`config.mk`:
```
export PLATFORM = asap7
export DESIGN_NAME = input_debouncer
export DESIGN_NICKNAME = d
export VERILOG_FILES = /design/src/rtl/input_debouncer.sv
export SDC_FILE = /design/constraint.sdc
export NUM_CORES = 1
export LEC_CHECK = 0
export BUFFER_PORTS_ARGS = -buffer_cell BUFx2_ASAP7_75t_R
export CORE_AREA = 0.8 0.8 7.7 6.2
export CORNER = WC
export DETAILED_ROUTE_END_ITERATION = 12
export DIE_AREA = 0 0 8.5 7
export HOLD_SLACK_MARGIN = 5.0
export PLACE_DENSITY = 0.61
export SYNTH_ARGS = -nofsm -noshare
export SYNTH_HDL_FRONTEND = slang
export SYNTH_SLANG_ARGS = --single-unit
```
`constraint.sdc`:
```
# times in ps, capacitances in fF
create_clock -name CLK -period 430 [get_ports CLK]
set_clock_uncertainty 5 [all_clocks]
set_input_delay 0 -clock CLK [delete_from_list [all_inputs] [get_ports CLK]]
set_output_delay 0 -clock CLK [all_outputs]
set_load 0.5 [all_outputs]
```
`src/rtl/input_debouncer.sv`:
```
// Raw input conditioner: synchronizer chain followed by a four-state debounce FSM.
// Emits a registered debounced level plus single-cycle rise/fall strobes.
module input_debouncer #(
  parameter int SYNC_STAGES  = 2,
  parameter int DEBOUNCE_CNT = 4,
  parameter int CNT_W        = 16
) (
  input  logic CLK,
  input  logic RST,
  input  logic Raw_In,
  output logic Out1,
  output logic Rise,
  output logic Fall
);

  typedef enum logic [1:0] {
    LOW      = 2'd0,
    RISE_CHK = 2'd1,
    HIGH     = 2'd2,
    FALL_CHK = 2'd3
  } state_t;

  localparam logic [CNT_W-1:0] LAST = CNT_W'(DEBOUNCE_CNT - 1);
  localparam logic [CNT_W-1:0] ONE  = CNT_W'(1);

  logic [SYNC_STAGES-1:0] r_sync;
  logic                   w_s;

  state_t           r_state;
  state_t           w_state_nxt;
  logic [CNT_W-1:0] r_cnt;
  logic [CNT_W-1:0] w_cnt_nxt;
  logic             w_out_nxt;
  logic             w_rise_nxt;
  logic             w_fall_nxt;

  assign w_s = r_sync[SYNC_STAGES-1];

  always_ff @(posedge CLK) begin
    if (RST) begin
      r_sync <= '0;
    end else begin
      r_sync <= {r_sync[SYNC_STAGES-2:0], Raw_In};
    end
  end

  // State register; outputs are registered here so nothing from Raw_In
  // reaches a port combinationally.
  always_ff @(posedge CLK) begin
    if (RST) begin
      r_state <= LOW;
      r_cnt   <= '0;
      Out1    <= 1'b0;
      Rise    <= 1'b0;
      Fall    <= 1'b0;
    end else begin
      r_state <= w_state_nxt;
      r_cnt   <= w_cnt_nxt;
      Out1    <= w_out_nxt;
      Rise    <= w_rise_nxt;
      Fall    <= w_fall_nxt;
    end
  end

  always_comb begin
    w_state_nxt = LOW;
    w_cnt_nxt   = '0;
    case (r_state)
      LOW: begin
        if (w_s) begin
          w_state_nxt = RISE_CHK;
          w_cnt_nxt   = ONE;
        end
      end
      RISE_CHK: begin
        if (!w_s) begin
          w_state_nxt = LOW;
        end else if (r_cnt == LAST) begin
          w_state_nxt = HIGH;
        end else begin
          w_state_nxt = RISE_CHK;
          w_cnt_nxt   = r_cnt + ONE;
        end
      end
      HIGH: begin
        w_state_nxt = HIGH;
        if (!w_s) begin
          w_state_nxt = FALL_CHK;
          w_cnt_nxt   = ONE;
        end
      end
      FALL_CHK: begin
        if (w_s) begin
          w_state_nxt = HIGH;
        end else if (r_cnt == LAST) begin
          w_state_nxt = LOW;
        end else begin
          w_state_nxt = FALL_CHK;
          w_cnt_nxt   = r_cnt + ONE;
        end
      end
      default: begin
        w_state_nxt = LOW;
        w_cnt_nxt   = '0;
      end
    endcase
  end

  always_comb begin
    w_out_nxt  = 1'b0;
    w_rise_nxt = 1'b0;
    w_fall_nxt = 1'b0;
    case (r_state)
      LOW:      w_out_nxt = 1'b0;
      HIGH:     w_out_nxt = 1'b1;
      RISE_CHK: begin
        w_rise_nxt = w_s && (r_cnt == LAST);
        w_out_nxt  = w_rise_nxt;
      end
      FALL_CHK: begin
        w_fall_nxt = !w_s && (r_cnt == LAST);
        w_out_nxt  = !w_fall_nxt;
      end
      default: begin
        w_out_nxt  = 1'b0;
        w_rise_nxt = 1'b0;
        w_fall_nxt = 1'b0;
      end
    endcase
  end

endmodule

```
`asap7_excerpts/config.mk`:
```
# From asap7/config.mk (excerpt)
# A value set with ?= is a default, which the design's own settings replace.
export DONT_USE_CELLS          = *x1p*_ASAP7* *xp*_ASAP7*
export DONT_USE_CELLS          += SDF* ICG*
export MIN_ROUTING_LAYER       ?= M2
export MIN_CLK_ROUTING_LAYER   ?= M4
export MAX_ROUTING_LAYER       ?= M7
```
`asap7_excerpts/tech.lef`:
```
# From asap7/lef/asap7_tech_1x_201209.lef (excerpt)
LAYER M1
  TYPE ROUTING ;
  DIRECTION VERTICAL ;
  PITCH 0.036 ;
  WIDTH 0.018 ;
END M1
LAYER M2
  TYPE ROUTING ;
  DIRECTION HORIZONTAL ;
  WIDTH 0.018 ;
  PITCH 0.045 0.036 ;
END M2
LAYER M3
  TYPE ROUTING ;
  DIRECTION VERTICAL ;
  PITCH 0.036 ;
  WIDTH 0.018 ;
END M3
LAYER M4
  TYPE ROUTING ;
  DIRECTION HORIZONTAL ;
  PITCH 0.048 ;
  WIDTH 0.024 ;
END M4
LAYER M5
  TYPE ROUTING ;
  DIRECTION VERTICAL ;
  PITCH 0.048 ;
  WIDTH 0.024 ;
END M5
LAYER M6
  TYPE ROUTING ;
  DIRECTION HORIZONTAL ;
  PITCH 0.064 ;
  WIDTH 0.032 ;
END M6
LAYER M7
  TYPE ROUTING ;
  DIRECTION VERTICAL ;
  PITCH 0.064 ;
  WIDTH 0.032 ;
  TYPE ROUTING ;
  DIRECTION VERTICAL ;
END M7
# From asap7/lef/asap7sc7p5t_28_R_1x_220121a.lef (excerpt)
SITE asap7sc7p5t
  CLASS CORE ;
  SIZE 0.054 BY 0.270 ;
END asap7sc7p5t
```
`asap7_excerpts/setRC.tcl`:
```
# From asap7/setRC.tcl (excerpt)
# Resistance in kohm and capacitance in fF, per um of wire. Final timing uses extracted values instead.
set_layer_rc -layer M2 -resistance 4.62311E-02 -capacitance 1.84542E-01
set_layer_rc -layer M3 -resistance 3.63251E-02 -capacitance 1.53955E-01
set_layer_rc -layer M4 -resistance 2.03083E-02 -capacitance 1.89434E-01
set_layer_rc -layer M5 -resistance 1.93005E-02 -capacitance 1.71593E-01
set_layer_rc -layer M6 -resistance 1.18619E-02 -capacitance 1.76146E-01
set_layer_rc -layer M7 -resistance 1.25311E-02 -capacitance 1.47030E-01
set_wire_rc -signal -resistance 3.23151E-02 -capacitance 1.73323E-01
set_wire_rc -clock -resistance 5.13971E-02 -capacitance 1.44549E-01
```
`asap7_excerpts/cells.lib`:
```
/* Parts of the Liberty data used for synthesis and timing (excerpt, values as in the source). It
   holds, for a selection of cell families, the type with the most total area after synthesis of run
   1. Some cells of the worst setup path after synthesis of run 1 are included. Delay tables are
   given for some arcs of that path, cut to the rows and columns near its slews and loads. Where
   several tables fit an arc's edges, the slowest sets its delay; tables that set no delay on this
   path are left out. Units and nominal conditions, the same in each file, are given once. Other
   cells, attributes and tables are omitted. */
/* asap7/lib/NLDM/asap7sc7p5t_INVBUF_RVT_SS_nldm_220122.lib.gz */
library (asap7sc7p5t_INVBUF_RVT_SS_nldm_211120) {
  delay_model : table_lookup;
  capacitive_load_unit (1,ff);
  leakage_power_unit : "1pW";
  time_unit : "1ps";
  voltage_unit : "1V";
  nom_temperature : 100;
  nom_voltage : 0.63;
  operating_conditions (PVT_0P63V_100C) {
    process : 1;
    temperature : 100;
    voltage : 0.63;
  }
  lu_table_template (delay_template_7x7_x1) {
    variable_1 : input_net_transition;
    variable_2 : total_output_net_capacitance;
  }
  cell (BUFx6f_ASAP7_75t_R) {
    area : 0.1458;
    pin (Y) {
      direction : output;
      function : "A";
      timing () {
        related_pin : "A";
        timing_sense : positive_unate;
        timing_type : combinational;
        cell_rise (delay_template_7x7_x1) {
          index_1 ("10, 20, 40");
          index_2 ("2.88, 5.76");
          values ( \
            "22.4354, 26.2877", \
            "26.0903, 29.8465", \
            "32.6793, 36.4116" \
          );
        }
      }
    }
    pin (A) {
      direction : input;
      capacitance : 1.11924;
    }
  }
}
/* asap7/lib/NLDM/asap7sc7p5t_OA_RVT_SS_nldm_211120.lib.gz */
library (asap7sc7p5t_OA_RVT_SS_nldm_211120) {
  lu_table_template (delay_template_7x7_x1) {
    variable_1 : input_net_transition;
    variable_2 : total_output_net_capacitance;
  }
  cell (OA211x2_ASAP7_75t_R) {
    area : 0.11664;
    pin (Y) {
      direction : output;
      function : "(A1 * B * C) + (A2 * B * C)";
      timing () {
        related_pin : "B";
        timing_sense : positive_unate;
        timing_type : combinational;
        when : "(A1 * !A2 * C)";
        cell_rise (delay_template_7x7_x1) {
          index_1 ("10, 20, 40, 80");
          index_2 ("1.44, 2.88");
          values ( \
            "40.259, 46.7814", \
            "42.9015, 49.4173", \
            "48.0849, 54.5806", \
            "56.939, 63.5229" \
          );
        }
      }
    }
    pin (A1) {
      direction : input;
      capacitance : 0.452518;
    }
    pin (A2) {
      direction : input;
      capacitance : 0.481403;
    }
    pin (B) {
      direction : input;
      capacitance : 0.364942;
    }
    pin (C) {
      direction : input;
      capacitance : 0.375156;
    }
  }
  cell (OAI21x1_ASAP7_75t_R) {
    area : 0.11664;
    leakage_power () {
      value : 1909.21;
    }
    pin (Y) {
      direction : output;
      function : "(!A1 * !A2) + (!B)";
      timing () {
        related_pin : "A2";
        timing_sense : negative_unate;
        timing_type : combinational;
        cell_rise (delay_template_7x7_x1) {
          index_1 ("10, 20, 40");
          index_2 ("0.72, 1.44");
          values ( \
            "16.3733, 20.9956", \
            "18.913, 23.5581", \
            "23.016, 28.2691" \
          );
        }
      }
    }
    pin (A1) {
      direction : input;
      capacitance : 1.02824;
    }
    pin (A2) {
      direction : input;
      capacitance : 0.874367;
    }
    pin (B) {
      direction : input;
      capacitance : 1.16756;
    }
  }
}
/* asap7/lib/NLDM/asap7sc7p5t_SEQ_RVT_SS_nldm_220123.lib */
library (asap7sc7p5t_SEQ_RVT_SS_nldm_220123) {
  lu_table_template (delay_template_7x7) {
    variable_1 : input_net_transition;
    variable_2 : total_output_net_capacitance;
  }
  cell (DFFHQNx1_ASAP7_75t_R) {
    area : 0.2916;
    leakage_power () {
      value : 3148.24;
    }
    pin (QN) {
      direction : output;
      function : "IQN";
      timing () {
        related_pin : "CLK";
        timing_sense : non_unate;
        timing_type : rising_edge;
        cell_fall (delay_template_7x7) {
          index_1 ("5, 10");
          index_2 ("1.44, 2.88, 5.76, 11.52");
          values ( \
            "77.2515, 90.3294, 109.369, 140.568", \
            "79.0601, 92.1511, 111.196, 142.39" \
          );
        }
      }
    }
    pin (CLK) {
      direction : input;
      capacitance : 0.446638;
    }
    pin (D) {
      direction : input;
      capacitance : 0.524726;
    }
    ff (IQN,IQNN) {
      clocked_on : "CLK";
      next_state : "!D";
    }
  }
}
/* asap7/lib/NLDM/asap7sc7p5t_SIMPLE_RVT_SS_nldm_211120.lib.gz */
library (asap7sc7p5t_SIMPLE_RVT_SS_nldm_211120) {
  lu_table_template (delay_template_7x7_x1) {
    variable_1 : input_net_transition;
    variable_2 : total_output_net_capacitance;
  }
  cell (AND3x1_ASAP7_75t_R) {
    area : 0.08748;
    leakage_power () {
      value : 1507.8;
    }
    pin (Y) {
      direction : output;
      function : "(A * B * C)";
    }
    pin (A) {
      direction : input;
      capacitance : 0.548668;
    }
    pin (B) {
      direction : input;
      capacitance : 0.511133;
    }
    pin (C) {
      direction : input;
      capacitance : 0.510343;
    }
  }
  cell (OR4x1_ASAP7_75t_R) {
    area : 0.10206;
    pin (Y) {
      direction : output;
      function : "(A) + (B) + (C) + (D)";
      timing () {
        related_pin : "C";
        timing_sense : positive_unate;
        timing_type : combinational;
        cell_fall (delay_template_7x7_x1) {
          index_1 ("10, 20");
          index_2 ("0.72, 1.44, 2.88");
          values ( \
            "56.8317, 63.1459, 73.2411", \
            "58.7006, 65.0076, 75.1061" \
          );
        }
      }
    }
    pin (A) {
      direction : input;
      capacitance : 0.553988;
    }
    pin (B) {
      direction : input;
      capacitance : 0.50988;
    }
    pin (C) {
      direction : input;
      capacitance : 0.505853;
    }
    pin (D) {
      direction : input;
      capacitance : 0.524946;
    }
  }
}
```
Use of the excerpt's cells after synthesis of run 1
cells by type
  library cell                   count  total area (um^2)
  DFFHQNx1                       22     6.415
  AND3x1                         9      0.787
  OAI21x1                        6      0.700
  BUFx6f                         3      0.437
  OA211x2                        2      0.233
  OR4x1                          1      0.102
  types not in the excerpt (19)  52     5.118
  all cells                      95     13.793

Slew, load and delay along the worst setup path after synthesis of run 1
No wires, ideal clock.

launch
  kind = register -> register
  clock arrival at the launching flip-flop = 0.0 ps

arc by arc
  library cell  arc        edges         input slew (ps)  fanout  load capacitance (fF)  cell delay (ps)  output arrival (ps)
  DFFHQNx1      CLK to QN  rise to fall  0.0              6       4.38                   98.4             98.4
  OR5x1         A to Y     fall to fall  68.8             1       1.12                   75.9             174.3
  BUFx6f        A to Y     fall to fall  31.1             10      6.34                   36.6             210.9
  OR4x1         C to Y     fall to fall  18.3             3       2.27                   70.5             281.4
  OAI21x1       A2 to Y    fall to rise  38.7             1       0.36                   20.2             301.6
  OA211x2       B to Y     rise to rise  28.5             1       1.12                   43.6             345.3
  BUFx6f        A to Y     rise to rise  20.8             1       0.52                   23.3             368.5

end of the path
  data arrival time = 368.5 ps
  data required time = 398.1 ps
  slack = 29.6 ps

==> results of run 1 <==
[worst paths after layout]
| path | endpoint | cells after the start | slack [ps] |
|---|---|---|---|
| worst max-delay path | r_cnt[14]$_SDFF_PP0_ | 4 | 19 |
| worst min-delay path | Rise$_SDFF_PP0_ | 5 | 10 |
| worst max register to register | r_cnt[14]$_SDFF_PP0_ | 4 | 19 |
| worst min register to register | Rise$_SDFF_PP0_ | 1 | 91 |
[metrics by stage]
step                instance area [µm²]  util, %  std cells
floorplan                          13.8        -         95
global route                       16.1     45.7        152
detailed placement                 15.3     43.6        142
global placement                   15.3     43.6        142
finish                             16.1     45.7        152
CTS                                16.1     45.7        152
[cells by family after synthesis]
group           Yosys count  synth area share, %
buf+inv                  10                 5.60
flops                    22                 46.5
compound gates           12                 10.8
xor+xnor                  5                 5.81
simple gates             46                 31.3
[power by group]
part | total (mW) | switching, mW | internal, mW
Combinational | 0.00245 | 0.00100 | 0.00131
Sequential | 0.0479 | 0.000214 | 0.0476
Clock | 0.0214 | 0.0150 | 0.00647
Total | 0.0718 | 0.0162 | 0.0554
[synth_stat cells]
library cell | n | share of area [%]
OR2x2 | 1 | 0.63
DFFHQNx1 | 22 | 47
BUFx2 | 1 | 0.53
OR4x2 | 3 | 2.5
AND5x1 | 1 | 0.85
OR3x1 | 6 | 3.8
XOR2x2 | 4 | 4.7
OR4x1 | 1 | 0.74
AND3x1 | 9 | 5.7
OA211x2 | 2 | 1.7
OR5x1 | 1 | 0.85
NAND2x1 | 7 | 4.4
OA221x2 | 1 | 1.7
BUFx6f | 3 | 3.2
OR2x4 | 1 | 0.85
AND4x2 | 1 | 0.85
AOI21x1 | 1 | 0.85
AND3x2 | 1 | 0.74
XNOR2x2 | 1 | 1.2
AND2x2 | 6 | 3.8
NOR2x1 | 4 | 2.5
INVx1 | 6 | 1.9
AND4x1 | 4 | 3.0
OAI21x1 | 6 | 5.1
OA21x2 | 2 | 1.5
[layer usage]
metal	vias to the layer above	wire, µm	part of all wire, %
M1	368	-	-
M2	459	92	45
M3	23	99	49
M4	9	7	3.4
M5	0	3	1.5
M6	0	0	0
M7	-	0	0
[state kept, by name, indices dropped and copies added, names as in the netlist]
register and flops:
Fall 1, r_sync 2, r_cnt 16, Rise 1, r_state 2
[tightest hold or removal path: cells and delay by family]
| kind | cells | cell delay [ps] |
|---|---|---|
| and+or+nand+nor | 2 | 44 |
| buffers and inverters | 3 | 77 |
[cell type report]
type,count,area (µm²),area share [%]
Clock buffer,3,0.219,1.36
Clock inverter,1,0.0729,0.454
Inverter,6,0.262,1.63
Multi-Input combinational cell,63,6.60,41.1
Sequential cell,22,6.42,39.9
Tap cell,38,1.11,6.90
Timing Repair Buffer,19,1.39,8.62
[timing repair]
action / 4_1_cts / 5_1_grt
hold buffers: 6 / 0
resized for setup: 0 / 0
hold endpoints to repair: 7 / 0
==> impl_metrics.env, run 1 <==
export IMPL_run_status="finished clean"
export IMPL_critPathMaxFanout=8
export IMPL_htree_num_levels=1
export IMPL_startpoint_type="flip-flop"
export IMPL_worst_r2r_startpoint="r_cnt[3]$_SDFF_PP0_"
export IMPL_post_route_cells_drive_above_1_share_pct=40.4
export IMPL_crit_arrival_ps=462
export IMPL_clockBufferDepth=2
export IMPL_grt_overflow=0
export IMPL_synth_area_per_cell_um2=0.145
export IMPL_netlist_instances=95
export IMPL_cts_root_buffer_cell="BUFx2"
export IMPL_groute_usage_overall_pct=4.71
export IMPL_clk_transition_reported_paths_ps=66
export IMPL_vdd_ir_drop_worst_uv=1180
export IMPL_critical_path_max_stage_delay_ps=112
export IMPL_report_power_total_mw=0.0718
export IMPL_fillerInstances=169
export IMPL_timing_final_ws_setup_ps=18.7
export IMPL_cap_viol_max_count=0
export IMPL_first_global_vias=860
export IMPL_synthesis_yosys_warnings=1
export IMPL_pin_count=6
export IMPL_fin_crit_ps=411
export IMPL_finalHoldViolCount=0
export IMPL_period_share_pct=95.7
export IMPL_power_per_cell_area_nw_per_um2=4470
export IMPL_grt_pass1_wl_um=352
export IMPL_fmaxAchievable_mhz=2430
export IMPL_m3_usage_pct=8.64
export IMPL_worstPathCellList="OR5x1 > OR4x2 > XOR2x2 > AND2x2"
export IMPL_worst_path_dominant_cell_family="simple AND/OR/NAND/NOR gates"
export IMPL_tritoncts="done"
export IMPL_synth_seq_area_share_pct=46.5
export IMPL_postSynthRegisterBits=22
export IMPL_layout_cells_most_common_list="DFFHQNx1, BUFx2, AND3x1"
export IMPL_leakagePower_nw=206
export IMPL_timing_critical_path_buf_inv=0
export IMPL_drt_iter0_drc=14
export IMPL_initial_utilization_pct=39.2
export IMPL_final_hpwl_from_detailed_placement_um=148
export IMPL_antenna_left=0
export IMPL_detail_route_wl_per_cell_um=1.34
export IMPL_globalplace_congestion=0.483
export IMPL_endpoint_kind="flip-flop"
export IMPL_unrepaired_setup_endpoints_after_global_routing="false"
export IMPL_cts_made_buffers=3
export IMPL_core_area_um2=35.2
export IMPL_clock_sinks=22
export IMPL_total_die_area_um2=59.5
export IMPL_fin_hold_ws_ps=10.5
export IMPL_worst_ep_required_time_ps=481
export IMPL_worstSkewPairLatency_ps=75
export IMPL_placementRows=19
export IMPL_cts_setup_buffers=0
export IMPL_hp_start="RST"
export IMPL_syn_num_nets=98
export IMPL_die_height_um=7
export IMPL_critical_path_slowest_cell="OR5x1"
export IMPL_netlist_area_um2=13.8
export IMPL_max_slew_margin_pct=51.7
export IMPL_pre_cts_slack_ps=22.4
export IMPL_avgViaCountPerCell=5.65
export IMPL_globalRoute_busiestLayer="M2"
export IMPL_portBuffers=5
export IMPL_antennaDiodeCount=0
export IMPL_first_pass_iters=3
export IMPL_detail_route_drc_violations=0
export IMPL_die_x_um=8.50
export IMPL_routed_via_count=859
export IMPL_route_final_wire_length_um=203
export IMPL_hp_class="in -> reg"
export IMPL_timing_setup_critical_path_class="reg -> reg"
export IMPL_timing_worst_slew_pin_value_ps=154
export IMPL_globalRoutem4Util_pct=2.45
export IMPL_grtUsagem2_pct=11.1
export IMPL_fin_tns_setup_ps=0
export IMPL_yosysUniqueCellTypes=25
export IMPL_largest_net_degree_at_the_start_of_global_routing=16
export IMPL_final_slew_violations=0
export IMPL_setup_viol=0
export IMPL_finish_net_count=118
export IMPL_critical_path_startpoint="r_cnt[3]$_SDFF_PP0_"
export IMPL_synthToLayoutAreaGrowth_pct=16.5
Power figures use the tool's default switching activity.
==> run 2: changes to the inputs <==
--- a/config.mk
+++ b/config.mk
@@ -11,7 +11,6 @@
 export DETAILED_ROUTE_END_ITERATION = 12
 export DIE_AREA = 0 0 8.5 7
 export HOLD_SLACK_MARGIN = 5.0
-export PLACE_DENSITY = 0.61
 export SYNTH_ARGS = -nofsm -noshare
 export SYNTH_HDL_FRONTEND = slang
 export SYNTH_SLANG_ARGS = --single-unit
==> run 2 against run 1 <==
Compared with the run above:
- power is 3.4% lower
- die area stayed put
- non-clock buffer count is 1 lower
- worst setup slack better by 3.5 ps
- via count is 1.3% higher
- first-iteration DRC count is 43% higher
- global-route usage is 0.28 points lower
- critical path type unchanged
- largest cell class unchanged
==> impl_metrics.env, run 2 (synthesized netlist as in run 1, its figures left out) <==
export IMPL_routed_via_count=870
export IMPL_grtUsagem2_pct=10.4
export IMPL_antenna_left=0
export IMPL_globalRoutem4Util_pct=2.16
export IMPL_post_route_cells_drive_above_1_share_pct=39.3
export IMPL_clock_sinks=22
export IMPL_die_x_um=8.50
export IMPL_largest_net_degree_at_the_start_of_global_routing=16
export IMPL_p_sw_share_pct=21.0
export IMPL_detail_route_wl_per_cell_um=1.26
export IMPL_pin_count=6
export IMPL_leakagePower_nw=204
export IMPL_setup_viol=0
export IMPL_power_per_cell_area_nw_per_um2=4350
export IMPL_drt_iter0_drc=20
export IMPL_critical_path_slowest_cell="DFFHQNx1"
export IMPL_timing_worst_slew_pin_value_ps=146
export IMPL_place_area_um2=15.3
export IMPL_p_int_mw=0.0545
export IMPL_comb_power_share_pct=3.5
export IMPL_placementRows=19
export IMPL_worstSkewPairLatency_ps=71
export IMPL_endpoint_kind="flip-flop"
export IMPL_total_die_area_um2=59.5
export IMPL_clock_power_share_pct=27.5
export IMPL_m3_usage_pct=8.15
export IMPL_post_route_cell_area_um2=15.9
export IMPL_regMostFlops="r_cnt"
export IMPL_htree_num_levels=1
export IMPL_route_final_wire_length_um=189
export IMPL_cts_root_buffer_cell="BUFx2"
export IMPL_globalplace_congestion=0.480
export IMPL_fmaxAchievable_mhz=2450
export IMPL_timing_setup_critical_path_class="reg -> reg"
export IMPL_globalRoute_busiestLayer="M2"
export IMPL_clk_transition_reported_paths_ps=56
export IMPL_cap_viol_max_count=0
export IMPL_synthToLayoutAreaGrowth_pct=15.4
export IMPL_seqPwrFrac_pct=69.0
export IMPL_run_status="finished clean"
export IMPL_cts_repair_resized=0
export IMPL_worst_ep_required_time_ps=476
export IMPL_detail_route_drc_violations=0
export IMPL_largest_reg_flops=16
export IMPL_layout_cells_most_common="DFFHQNx1"
export IMPL_hold_buffers=6
export IMPL_max_slew_margin_pct=54.3
export IMPL_first_global_vias=837
export IMPL_cts_made_buffers=3
export IMPL_tritoncts="done"
export IMPL_grt_pass1_wl_um=337
export IMPL_finalHoldViolCount=0
export IMPL_die_height_um=7
export IMPL_critical_path_max_stage_delay_ps=106
export IMPL_portBuffers=5
export IMPL_clockBufferDepth=2
export IMPL_layout_cells_most_common_list="DFFHQNx1, BUFx2, AND3x1"
export IMPL_period_share_pct=94.8
export IMPL_unrepaired_setup_endpoints_after_global_routing="false"
export IMPL_power_switching_mw=0.0146
export IMPL_hp_class="in -> reg"
export IMPL_cts_setup_buffers=0
export IMPL_fin_crit_ps=408
export IMPL_vdd_ir_drop_worst_uv=1190
export IMPL_grt_overflow=0
export IMPL_critPathMaxFanout=8
export IMPL_reg_largest_list="r_cnt (16), r_state (2), r_sync (2)"
export IMPL_first_pass_iters=4
export IMPL_groute_usage_overall_pct=4.43
export IMPL_startpoint_type="flip-flop"
export IMPL_antennaDiodeCount=0
export IMPL_worstPathCellList="OR5x1 > BUFx2 > OR4x2 > NAND2x1 > OA211x2"
export IMPL_fin_tns_setup_ps=0
export IMPL_initial_utilization_pct=39.2
export IMPL_final_hpwl_from_detailed_placement_um=139
export IMPL_finish_net_count=117
export IMPL_final_slew_violations=0
export IMPL_core_area_um2=35.2
export IMPL_avgViaCountPerCell=5.80
export IMPL_crit_arrival_ps=454
==> run 2: per-stage QoR <==
stage	util [%]	hold WS, ps	cells	worst slack, ps	total power, mW
6_report	45.3	15.3	150	22.2	0.0693
3_5_place_dp	43.4	27.6	141	28.1	0.0517
4_1_cts	45.3	13.3	150	21.0	0.0697
5_1_grt	45.3	14.4	150	12.4	0.0713
2_1_floorplan	-	-12.2	95	29.6	0.0510
3_3_place_gp	43.4	26.3	141	25.9	0.0516
==> run 2: final timing paths <==
check	startpoint	end	slack (ps)	depth (start not counted)
setup / recovery	r_cnt[2]$_SDFF_PP0_	r_cnt[8]$_SDFF_PP0_	22	5
hold / removal	RST	Fall$_SDFF_PP0_	15	5
setup reg to reg	r_cnt[2]$_SDFF_PP0_	r_cnt[8]$_SDFF_PP0_	22	5
hold reg to reg	r_state[1]$_SDFF_PP0_	Rise$_SDFF_PP0_	92	1
==> run 2: power by group through the flow <==
stage	clock, mW	sequential, mW	combinational, mW
after global routing	0.0209	0.0479	0.00258
after floorplan	0	0.0500	0.000969
final	0.0191	0.0478	0.00243
after detailed placement	0	0.0499	0.00173
after global placement	0	0.0499	0.00173
after CTS	0.0195	0.0478	0.00242
==> run 2: layout make-up <==
type                    count  area [µm²]
fillers                   180        19.3
multi-input cells          63        6.60
flip-flops and latches     22        6.42
repair buffers             18        1.31
well taps                  38        1.11
inverters                   6       0.262
clock buffers               3       0.219
==> run 2: metal layers <==
metal  up-vias  wire length, µm
M7           -                0
M6           0                0
M5           0                3
M4           9               14
M3          37               87
M2         459               82
M1         365                -
==> run 2: worst max-delay path: cells and delay by family (launching register included) <==
kind | cells | cell delay (ps)
flip-flops | 1 | 106
AND/OR/NAND/NOR | 3 | 183
AO/OA/AOI/OAI | 1 | 41
buffers and inverters | 1 | 54
